--- config.mk ---
export PLATFORM = asap7
export DESIGN_NAME = usb_rx_pkt_assembler
export DESIGN_NICKNAME = d
export VERILOG_FILES = /design/src/rtl/usb_pkg.sv /design/src/rtl/usb_rx_pkt_ram.sv /design/src/rtl/usb_rx_pkt_assembler.sv
export SDC_FILE = /design/constraint.sdc
export NUM_CORES = 1
export LEC_CHECK = 0
export ABC_AREA = 1
export BUFFER_PORTS_ARGS = -buffer_cell BUFx2_ASAP7_75t_R
export CORE_MARGIN = 1.5
export CORE_UTILIZATION = 55
export CORNER = TC
export DETAILED_ROUTE_END_ITERATION = 10
export PLACE_DENSITY = 0.73
export SLEW_MARGIN = 20
export SYNTH_ARGS = -nofsm -noshare
export SYNTH_HDL_FRONTEND = slang
export SYNTH_SLANG_ARGS = --single-unit
--- constraint.sdc ---
# times in ps, capacitances in fF
create_clock -name gclk -period 803 [get_ports gclk]
set_clock_uncertainty 5 [all_clocks]
set_input_delay 120.45 -clock gclk [delete_from_list [all_inputs] [get_ports gclk]]
set_output_delay 120.45 -clock gclk [all_outputs]
set_load 5 [all_outputs]
--- src/rtl/usb_pkg.sv ---
// rtl/usb_pkg.sv - PID, error-code and state constants for the USB receive path
package usb_pkg;

  localparam logic [3:0] PID_OUT   = 4'h1;
  localparam logic [3:0] PID_IN    = 4'h9;
  localparam logic [3:0] PID_SETUP = 4'hD;
  localparam logic [3:0] PID_DATA0 = 4'h3;
  localparam logic [3:0] PID_DATA1 = 4'hB;
  localparam logic [3:0] PID_ACK   = 4'h2;
  localparam logic [3:0] PID_NAK   = 4'hA;
  localparam logic [3:0] PID_STALL = 4'hE;

  typedef enum logic [2:0] {
    ERR_NONE     = 3'd0,
    ERR_PID      = 3'd1,
    ERR_CRC      = 3'd2,
    ERR_OVERFLOW = 3'd3,
    ERR_OVERRUN  = 3'd4
  } err_e;

  localparam logic [1:0] ST_IDLE = 2'd0;
  localparam logic [1:0] ST_RECV = 2'd1;
  localparam logic [1:0] ST_DROP = 2'd2;
  localparam logic [1:0] ST_HOLD = 2'd3;

  // Upper nibble of a PID byte must be the complement of the lower nibble.
  function automatic logic pid_ok(input logic [7:0] pid);
    return pid[7:4] == ~pid[3:0];
  endfunction

endpackage

--- src/rtl/usb_rx_pkt_ram.sv ---
// rtl/usb_rx_pkt_ram.sv - packet payload buffer, synchronous write, asynchronous read
module usb_rx_pkt_ram #(
  parameter int DEPTH = 64,
  parameter int AW    = $clog2(DEPTH)
) (
  input  logic          clk,
  input  logic          we,
  input  logic [AW-1:0] waddr,
  input  logic [7:0]    wdata,
  input  logic [AW-1:0] raddr,
  output logic [7:0]    rdata
);

  logic [7:0] mem_q [DEPTH];

  always_ff @(posedge clk) begin
    if (we) begin
      mem_q[waddr] <= wdata;
    end
  end

  assign rdata = mem_q[raddr];

endmodule

--- src/rtl/usb_rx_pkt_assembler.sv ---
// rtl/usb_rx_pkt_assembler.sv - validates and buffers received USB packets, presents good ones via a show-ahead port
module usb_rx_pkt_assembler
  import usb_pkg::*;
#(
  parameter int MAX_BYTES = 64,
  parameter int LEN_W     = $clog2(MAX_BYTES + 1)
) (
  input  logic             gclk,
  input  logic             reset_l,
  input  logic [7:0]       rx_data,
  input  logic             rx_ready_ld,
  input  logic             rx_last_byte,
  input  logic             error_crc_rx,
  output logic             rx_load,
  output logic             pkt_valid,
  output logic [3:0]       pkt_pid,
  output logic [LEN_W-1:0] pkt_len,
  output logic [7:0]       rd_data,
  output logic             rd_last,
  input  logic             rd_en,
  output logic [2:0]       err_code,
  output logic [7:0]       drop_cnt
);

  localparam int AW = $clog2(MAX_BYTES);
  localparam logic [LEN_W-1:0] MAX_LEN = LEN_W'(MAX_BYTES);
  localparam logic [LEN_W-1:0] ONE     = LEN_W'(1);

  logic [1:0]       state_q, state_d;
  logic [LEN_W-1:0] wptr_q, wptr_d;
  logic [LEN_W-1:0] rptr_q, rptr_d;
  logic [LEN_W-1:0] len_q, len_d;
  logic [3:0]       pid_q, pid_d;
  logic [2:0]       err_q, err_d;
  logic [7:0]       drop_q, drop_d;
  logic             ovr_q, ovr_d;

  logic       last_stb;
  logic       rec_err;
  err_e       rec_code;
  logic       ram_we;
  logic [7:0] ram_rdata;

  assign last_stb = rx_ready_ld & rx_last_byte;

  always_comb begin
    state_d  = state_q;
    wptr_d   = wptr_q;
    rptr_d   = rptr_q;
    len_d    = len_q;
    pid_d    = pid_q;
    err_d    = err_q;
    drop_d   = drop_q;
    ovr_d    = ovr_q;
    rec_err  = 1'b0;
    rec_code = ERR_NONE;
    ram_we   = 1'b0;

    case (state_q)
      ST_IDLE: begin
        if (rx_ready_ld) begin
          if (!pid_ok(rx_data)) begin
            rec_err  = 1'b1;
            rec_code = ERR_PID;
            state_d  = rx_last_byte ? ST_IDLE : ST_DROP;
          end else if (rx_last_byte) begin
            if (error_crc_rx) begin
              rec_err  = 1'b1;
              rec_code = ERR_CRC;
            end else begin
              pid_d   = rx_data[3:0];
              len_d   = '0;
              rptr_d  = '0;
              state_d = ST_HOLD;
            end
          end else begin
            pid_d   = rx_data[3:0];
            wptr_d  = '0;
            state_d = ST_RECV;
          end
        end
      end
      ST_RECV: begin
        if (rx_ready_ld) begin
          if (wptr_q == MAX_LEN) begin
            rec_err  = 1'b1;
            rec_code = ERR_OVERFLOW;
            state_d  = rx_last_byte ? ST_IDLE : ST_DROP;
          end else begin
            ram_we = 1'b1;
            wptr_d = wptr_q + ONE;
            if (rx_last_byte) begin
              if (error_crc_rx) begin
                rec_err  = 1'b1;
                rec_code = ERR_CRC;
                state_d  = ST_IDLE;
              end else begin
                len_d   = wptr_q + ONE;
                rptr_d  = '0;
                state_d = ST_HOLD;
              end
            end
          end
        end
      end
      ST_DROP: begin
        if (last_stb) begin
          state_d = ST_IDLE;
        end
      end
      ST_HOLD: begin
        if (rd_en) begin
          if (rd_last) begin
            rptr_d  = '0;
            state_d = ST_IDLE;
          end else begin
            rptr_d = rptr_q + ONE;
          end
        end
        // One overrun record per incoming packet, however many bytes it carries.
        if (rx_ready_ld) begin
          ovr_d = 1'b1;
          if (!ovr_q) begin
            rec_err  = 1'b1;
            rec_code = ERR_OVERRUN;
          end
        end
      end
      default: state_d = ST_IDLE;
    endcase

    if (last_stb) begin
      ovr_d = 1'b0;
    end

    if (rec_err) begin
      err_d = rec_code;
      if (drop_q != 8'hFF) begin
        drop_d = drop_q + 8'd1;
      end
    end
  end

  always_ff @(posedge gclk or negedge reset_l) begin
    if (!reset_l) begin
      state_q <= ST_IDLE;
      wptr_q  <= '0;
      rptr_q  <= '0;
      len_q   <= '0;
      pid_q   <= '0;
      err_q   <= '0;
      drop_q  <= '0;
      ovr_q   <= 1'b0;
    end else begin
      state_q <= state_d;
      wptr_q  <= wptr_d;
      rptr_q  <= rptr_d;
      len_q   <= len_d;
      pid_q   <= pid_d;
      err_q   <= err_d;
      drop_q  <= drop_d;
      ovr_q   <= ovr_d;
    end
  end

  usb_rx_pkt_ram #(
    .DEPTH(MAX_BYTES),
    .AW   (AW)
  ) u_ram (
    .clk  (gclk),
    .we   (ram_we),
    .waddr(wptr_q[AW-1:0]),
    .wdata(rx_data),
    .raddr(rptr_q[AW-1:0]),
    .rdata(ram_rdata)
  );

  assign pkt_valid = (state_q == ST_HOLD);
  assign rx_load   = (state_q != ST_HOLD);
  assign pkt_pid   = pid_q;
  assign pkt_len   = len_q;
  assign rd_data   = (pkt_valid && len_q != '0) ? ram_rdata : 8'h00;
  assign rd_last   = pkt_valid && ((len_q == '0) || (rptr_q == len_q - ONE));
  assign err_code  = err_q;
  assign drop_cnt  = drop_q;

endmodule

# Word level (Yosys, flattened, before mapping)
# Memory sizes are Yosys's and may differ from the RTL's.
# Index checks and enable logic that the tools add are counted.
[classes]
addsub = 4
eq_ne = 23
n_reduce_logical = 17
bitwise_logic = 2
muxes = 66
[op_table]
columns = ["op", "n"]
rows = [
  ["$mux 7", 21],
  ["$pmux 7 s2", 2],
  ["$mux 2", 13],
  ["$ne 2x2->1 const B", 12],
  ["$mux 3", 7],
  ["$pmux 7 s3", 1],
  ["$mux 1", 16],
  ["$add 7x1->7 const B", 2],
  ["$reduce_and 6->1", 2],
  ["$pmux 3 s3", 1],
  ["$reduce_and 9->1", 1],
  ["$add 8x1->8 const B", 1],
  ["$mux 4", 2],
  ["$mux 8", 1],
  ["$ne 8x8->1 const B", 1],
  ["$pmux 2 s4", 1],
  ["$eq 7x7->1", 1],
  ["$eq 7x7->1 const B", 1],
  ["$logic_not 7->1", 1],
  ["$reduce_and 7->1", 1],
  ["$reduce_bool 7->1", 1],
  ["$sub 7x1->7 const B", 1],
  ["$reduce_bool 2->1", 3],
  ["$eq 2x2->1 const B", 2],
  ["other kinds (14)", 17],
]
[totals]
word_cells = 121
ff_bits = 39
in_bits = 14
output_inout_bits = 33
mem_count = 1
mem_bits_rw = 512
[memory_table]
columns = ["memory", "depth", "width", "rd", "rd_ports_with_merged_regs", "write_ports", "line", "text"]
rows = [
  ["u_ram.mem_q", 64, 8, 1, 0, 1, "usb_rx_pkt_ram.sv:14", "logic [7:0] mem_q [DEPTH];"],
]

# Depth between registers and ports, before layout
# Gate-level depths: netlist (run 1).
[depth]
ltp_word = 7
mapped_depth = 13
mapped_depth_nobuf = 13

# Modules after synthesis
# From an unflattened synthesis (run 1), not the netlist that was laid out.
[hier_totals]
cells_unflattened = 3216
hier_area_um2 = 426.684
[modules_own_cells]
columns = ["module", "seq_area_each_um2", "instances", "area_per_inst_um2", "cells_per_inst"]
rows = [
  ["usb_rx_pkt_ram", 149.299, 1, 385.160, 2890],
  ["usb_rx_pkt_assembler", 14.784, 1, 41.524, 326],
]

# Worst setup path after synthesis (run 1)
# OpenSTA, ideal clock, no wires.
[synth_path]
path_kind = "reg-to-output"
start = "register rptr_q[0]"
end = "output rd_data[5]"
path_buffers = 3
stages_incl_launch_ff = 11
t_arrival_ps = 322.8
path_slack_ps = 354.8
cell_sequence = "DFFASRHQNx1 BUFx2 BUFx2 NOR2x1 BUFx2 AOI22x1 AO21x1 AO21x1 AOI21x1 OAI21x1 AOI21x1"
[synth_via]
elab_chain_cells = 2
[synth_lines]
columns = ["element", "line", "text"]
rows = [
  ["start, declared", "usb_rx_pkt_assembler.sv:31", "logic [LEN_W-1:0] rptr_q, rptr_d;"],
  ["start signal, assigned", "usb_rx_pkt_assembler.sv:157", "rptr_q <= rptr_d;"],
  ["$mem_v2 64x8", "n/a", ""],
  ["$mux 8", "usb_rx_pkt_assembler.sv:182", "assign rd_data = (pkt_valid && len_q != '0) ? ram_rdata : 8'h00;"],
  ["end, declared", "usb_rx_pkt_assembler.sv:18", "output logic [7:0] rd_data,"],
]
# Every way passes these cells.

# Final worst setup path (run 1)
[layout_path]
start = "register rptr_q[0]"
end = "output rd_data[0]"
# Same word-level chain as after synthesis.

==> impl_metrics.toml, run 1 <==
[run_status]
outcome = "finished, final reports clean"

[floorplanning]
start_util = 0.556
num_io_pins = 47
core_area_um2 = 733
die_w_um = 30.2
die_h_um = 30.2
die_area_um2 = 914
num_rows = 100

[finish]
antenna_cells = 0
fin_area_um2 = 414
layoutNonFillerInstCount = 3470
layout-drive-gt1-share = 0.170
area_growth_pct = 1.48
ff_latch_area_um2 = 164
nFillCells = 3785
multiInputGateArea_um2 = 207
fin_nets = 3210

[drt]
drt-total-wl_um = 9260
wire_per_inst_um = 2.67
drtPass1Iterations = 5
vias_per_cell = 7.94
drc = 0
vias = 27500
drtAntennaViolNets = 0
drt-initial-drc-count = 551

[place]
dpl-instance-area_um2 = 401
dpl.cell_count = 3415
pre_cts_ws_ps = 201
io_buffer_count = 46
dp_hpwl_um = 5810
gp_congestion = 0.586

[yosys]
synth_area_um2 = 408
ys_async_sr_fraction = 0.0708
synthTopCellsByCount = "AO21x1 (710), NAND2x1 (528), DFFHQNx1 (512), INVx1 (321), NOR2x1 (293)"
yosysSeqAreaShare = 0.402
yosys_warnings = 1
synth_area_leaders = "DFFHQNx1 (37%), AO21x1 (15%), NAND2x1 (11%), OA21x2 (6.7%), NOR2x1 (6.3%)"
synth_top_area_frac = 0.366
syn_inst = 3296
synth-seq-cells = 551
synth_ff_type = "DFFHQNx1"
yosysTopAreaCell = "DFFHQNx1"
yosysMostFrequentCell = "AO21x1"
yosysUniqueCellTypes = 37
syn_area_per_cell_um2 = 0.124

[setup_path]
required_ps = 678
r2r_end = "u_ram.mem_q[36][6]"
critPathMaxFanout = 137
rr_worst_depth = 7
crit_path_end_kind = "output port"
cp-start-kind = "register"
reg2reg_slack_ps = 237
crit_type = "reg2out"
r2r_start = "wptr_q[4]"
crit_arrival_ps = 625

[clock_tree]
clk_latency_ps = 105
htreeDepth = 1
clk_pin_slew_worst_paths_ps = 18
cts_buffer_depth = 3
cts_resized = 0
postCtsSetupBuffers = 0
cts.sinks = 551
ctsRootBufferMaster = "BUFx8"
cts_tree = "built"
numCtsBuffers = 30
cts_hold_buffers = 0

[power]
powerDensity_nw_per_um2 = 5720
total_power_w = 0.00237
p_leak_nw = 392
ir_worst_vdd_v = 0.00426

[timing]
fin_crit_ps = 750
setup_slack_ps = 53.0
worstMarginPinSlew_ps = 288
timing.slew.headroom = 0.0998
rsz0062_at_grt = "no"
max_freq_ghz = 1.33
period_share = 0.934
setup_viol = 0
slew_violations = 0
finalHoldViolCount = 0
tns_ps = 0

[run]
drv_cap = 0

[global_route]
gr-total-overflow = 0
grt_pass1_vias = 24600
grtUsageTotal = 0.117
grt_pass1_wl_um = 13900
grt_max_degree = 138

[hold_path]
hp-class = "in2async"
cell usage in the layout, fill, tap and decap left out, drive strengths merged:
cell type / instances
AND2: 18
AND3: 22
AO21: 745
AOI21: 116
AOI211: 1
AOI22: 14
BUF: 121
DFFASRHQN: 39
DFFHQN: 512
INV: 333
NAND2: 576
NAND3: 8
NOR2: 299
NOR3: 2
OA21: 268
OAI21: 70
OAI22: 1
OR2: 1
OR3: 8
TIEHI: 39
XNOR2: 7
XOR2: 19
kinds of logic after synthesis:
| logic type | Yosys count | share of synthesized area |
|---|---|---|
| and+or+nand+nor | 934 | 0.210 |
| AOI/OAI and AO/OA | 1215 | 0.287 |
| other | 1 | 0.000107 |
| buffers and inverters | 569 | 0.0896 |
| xor gates and xnor gates | 26 | 0.0102 |
| DFF | 551 | 0.402 |
routing by layer:
metal / wire, um / global-route usage
M7: 0 / 0
M6: 0 / 0
M5: 114 / 0.0123
M4: 1100 / 0.0254
M3: 4520 / 0.241
M2: 3520 / 0.291
state kept, by name (all words and copies together) (netlist names):
signal	flops
rptr_q	7
wptr_q	7
u_ram.mem_q	512
pkt_pid	4
err_code	3
state_q	2
ovr_q	1
drop_cnt	8
pkt_len	7
stage by stage:
step	hold slack, ps	util
2_1_floorplan	49.2	-
3_3_place_gp	51.9	0.547
3_5_place_dp	51.9	0.547
4_1_cts	38.2	0.564
5_1_grt	39.4	0.564
6_report	42.0	0.564
final cells by class:
cell class,count,area share
multi-input cells,2175,0.500
flip-flops and latches,551,0.397
inverters,325,0.0352
clock buffers,47,0.0297
well taps,251,0.0177
repair buffers,74,0.0147
tie cells,39,0.00412
clock inverters,8,0.00148
critical path, stage by stage (launching register included):
cell,delay [ps]
DFFASRHQNx1,82
BUFx10,59
BUFx6f,66
AO21x1,53
AO21x1,27
AO21x1,24
AO21x1,24
AOI21x1,20
OAI21x1,14
AOI21x1,23
BUFx2,35
worst max path at each step:
stage	startpoint	to	slack, ps	cells after the start
finish	rptr_q[0]	rd_data[0]	53	10
global route	rptr_q[0]	rd_data[6]	59	10
CTS	rptr_q[0]	rd_data[1]	86	10
detailed placement	rptr_q[0]	rd_data[1]	201	10
global placement	rptr_q[0]	rd_data[1]	201	10
floorplan	rptr_q[0]	rd_data[5]	355	10
report_power, final:
part	leakage (nW)	switching (W)	total, W	internal, W
Combinational	256	0.000548	0.000884	0.000335
Sequential	116	0.0000279	0.000868	0.000840
Clock	19.7	0.000289	0.000614	0.000325
Total	392	0.000865	0.00237	0.00150
Power figures use the tool's default switching activity.
==> inputs of run 2 (changes only) <==
--- a/config.mk
+++ b/config.mk
@@ -5,7 +5,6 @@
 export SDC_FILE = /design/constraint.sdc
 export NUM_CORES = 1
 export LEC_CHECK = 0
-export ABC_AREA = 1
 export BUFFER_PORTS_ARGS = -buffer_cell BUFx2_ASAP7_75t_R
 export CORE_MARGIN = 1.5
 export CORE_UTILIZATION = 55
==> impl_metrics.toml, run 2 <==
[run_status]
outcome = "finished with violations"
violations = "slew limit, setup timing"

[setup_path]
crit_path_end_kind = "output port"
path_cells = "BUFx24, BUFx24, OA211x2, OA21x2, OR4x1, OA211x2, AO21x1, BUFx2"
crit_slowest_cell = "OA211x2"
critPathMaxStageDelay_ps = 127
critPathMaxFanout = 148
crit_arrival_ps = 682
r2r_start = "wptr_q[2]"
required_ps = 678
setup.worst_path.start = "rptr_q[0]"
cp-start-kind = "register"
crit_type = "reg2out"
reg2reg_slack_ps = 317

[global_route]
grt_max_degree = 285
grtUsageTotal = 0.113
grt_pass1_wl_um = 12600
gr-total-overflow = 0
grt_pass1_vias = 22300

[clock_tree]
postCtsSetupBuffers = 0
cts_resized = 0
cts_buffer_depth = 3
cts_hold_buffers = 0
htreeDepth = 1
cts_tree = "built"
ctsRootBufferMaster = "BUFx8"
clk_latency_ps = 102
numCtsBuffers = 29
cts.sinks = 551
clk_pin_slew_worst_paths_ps = 19

[yosys]
yosysMostFrequentCell = "AO21x1"
synth-seq-cells = 551
yosys_warnings = 1
syn_inst = 2982
synth_top_area_frac = 0.392
synth_area_leaders = "DFFHQNx1 (39%), AO21x1 (16%), NOR2x1 (12%), AND2x2 (5.1%), BUFx2 (4.3%)"
yosysUniqueCellTypes = 41
yosysSeqAreaShare = 0.431
syn_area_per_cell_um2 = 0.128
synth_ff_type = "DFFHQNx1"
synth_area_um2 = 381
synthTopCellsByCount = "AO21x1 (692), NOR2x1 (526), DFFHQNx1 (512), BUFx2 (227), AND2x2 (220)"
ys_async_sr_fraction = 0.0708
yosysTopAreaCell = "DFFHQNx1"

[power]
p_leak_nw = 363
ir_worst_vdd_v = 0.00363
total_power_w = 0.00253
powerDensity_nw_per_um2 = 6500

[finish]
largest_register_ffs = 512
layout-drive-gt1-share = 0.193
antenna_cells = 0
layout_commonest_cell = "AO21x1"
fin_area_um2 = 390
final_cell_mix = "AO21x1 (692), NOR2x1 (526), DFFHQNx1 (512)"
regMostFlops = "u_ram.mem_q"
area_growth_pct = 2.30
fin_nets = 2875

[place]
io_buffer_count = 46
dpl-instance-area_um2 = 376
gp_congestion = 0.583
pre_cts_ws_ps = 229
dp_hpwl_um = 5160

[drt]
m3_length_um = 4100
drt-initial-drc-count = 624
drc = 0
drtAntennaViolNets = 0
dr_wl_m4_um = 960
vias = 25800
wire_per_inst_um = 2.69
drt-total-wl_um = 8400
vias_per_cell = 8.26
drtPass1Iterations = 4
m2_length_um = 3240

[floorplanning]
die_w_um = 29.3
die_h_um = 29.3
core_area_um2 = 689
num_rows = 97
die_area_um2 = 860
start_util = 0.553
num_io_pins = 47

[timing]
period_share = 1.01
max_freq_ghz = 1.24
fin_crit_ps = 808
setup_viol = 1
finalHoldViolCount = 0
hold_ws_ps = 47.2
timing.slew.headroom = -0.256
rsz0062_at_grt = "no"
slew_violations = 61
tns_ps = -4.69
worstMarginPinSlew_ps = 402
setup_slack_ps = -4.69

[hold_path]
hp-class = "in2async"

[run]
drv_cap = 0
-- run 2: cell types whose count changed in the layout (fill, tap and decap cells not counted), sizes merged, moves of 37 or more --
cell and delta:
AND2 +210, AND3 +37, AO21 -53, AOI21 -106, INV -183, NAND2 -459
NOR2 +227, OA21 -213, OA211 +104, OAI21 -41, OR3 +39
-- run 2: area by class of cell --
cell class / instances / area [um^2]
clock buffers: 45 / 12.2
clock inverters: 7 / 0.554
fillers: 3393 / 299
inverters: 143 / 6.34
multi-input cells: 2025 / 191
flip-flops and latches: 551 / 164
well taps: 243 / 7.09
tie cells: 39 / 1.71
repair buffers: 72 / 6.85
-- run 2: critical path, delay by kind of cell (launching register included) --
family	cells	cell delay, ps
buffers and inverters	3	109
AO/OA/AOI/OAI	4	223
flip-flops	1	81
AND/OR/NAND/NOR	1	40
-- run 2: routing by layer --
metal,up-vias,track usage,share of wire
M5,0,0.0106,0.011
M2,14400,0.285,0.39
M3,1704,0.235,0.49
M4,91,0.0182,0.11
M6,0,0,0
M1,9669,-,-
M7,-,0,0
-- run 2: per-stage QoR --
| step | util | cells |
|---|---|---|
| after global routing | 0.566 | 3125 |
| final | 0.566 | 3125 |
| after global placement | 0.546 | 3071 |
| after CTS | 0.565 | 3123 |
| after floorplan | - | 3020 |
| after detailed placement | 0.546 | 3071 |
-- run 2: kinds of logic (layout without fill, tap and decap cells) --
logic type	count (synthesis)	in the layout	synth area share
AND/OR/NAND/NOR	1030	1030	0.242
flip-flops	551	551	0.431
buffers and inverters	405	267	0.0682
other	1	39	0.000115
XOR/XNOR	25	25	0.0107
AO/OA/AOI/OAI	970	970	0.249
-- run 2: final timing paths --
kind | end | depth (start not counted)
setup reg to reg | u_ram.mem_q[56][1] | 7
setup / recovery | rd_data[7] | 8
min in group gclk | err_code[2] | 2
max in group asynchronous | rptr_q[2] | 1
hold / removal | ovr_q | 1
hold reg to reg | drop_cnt[3] | 1
-- run 2: report_power, final --
group | internal [W] | total [W] | leakage [nW] | switching, W
logic | 0.000402 | 0.000941 | 227 | 0.000539
registers | 0.000919 | 0.000986 | 116 | 0.0000668
clock network | 0.000324 | 0.000606 | 19.6 | 0.000282
total | 0.00165 | 0.00253 | 363 | 0.000888
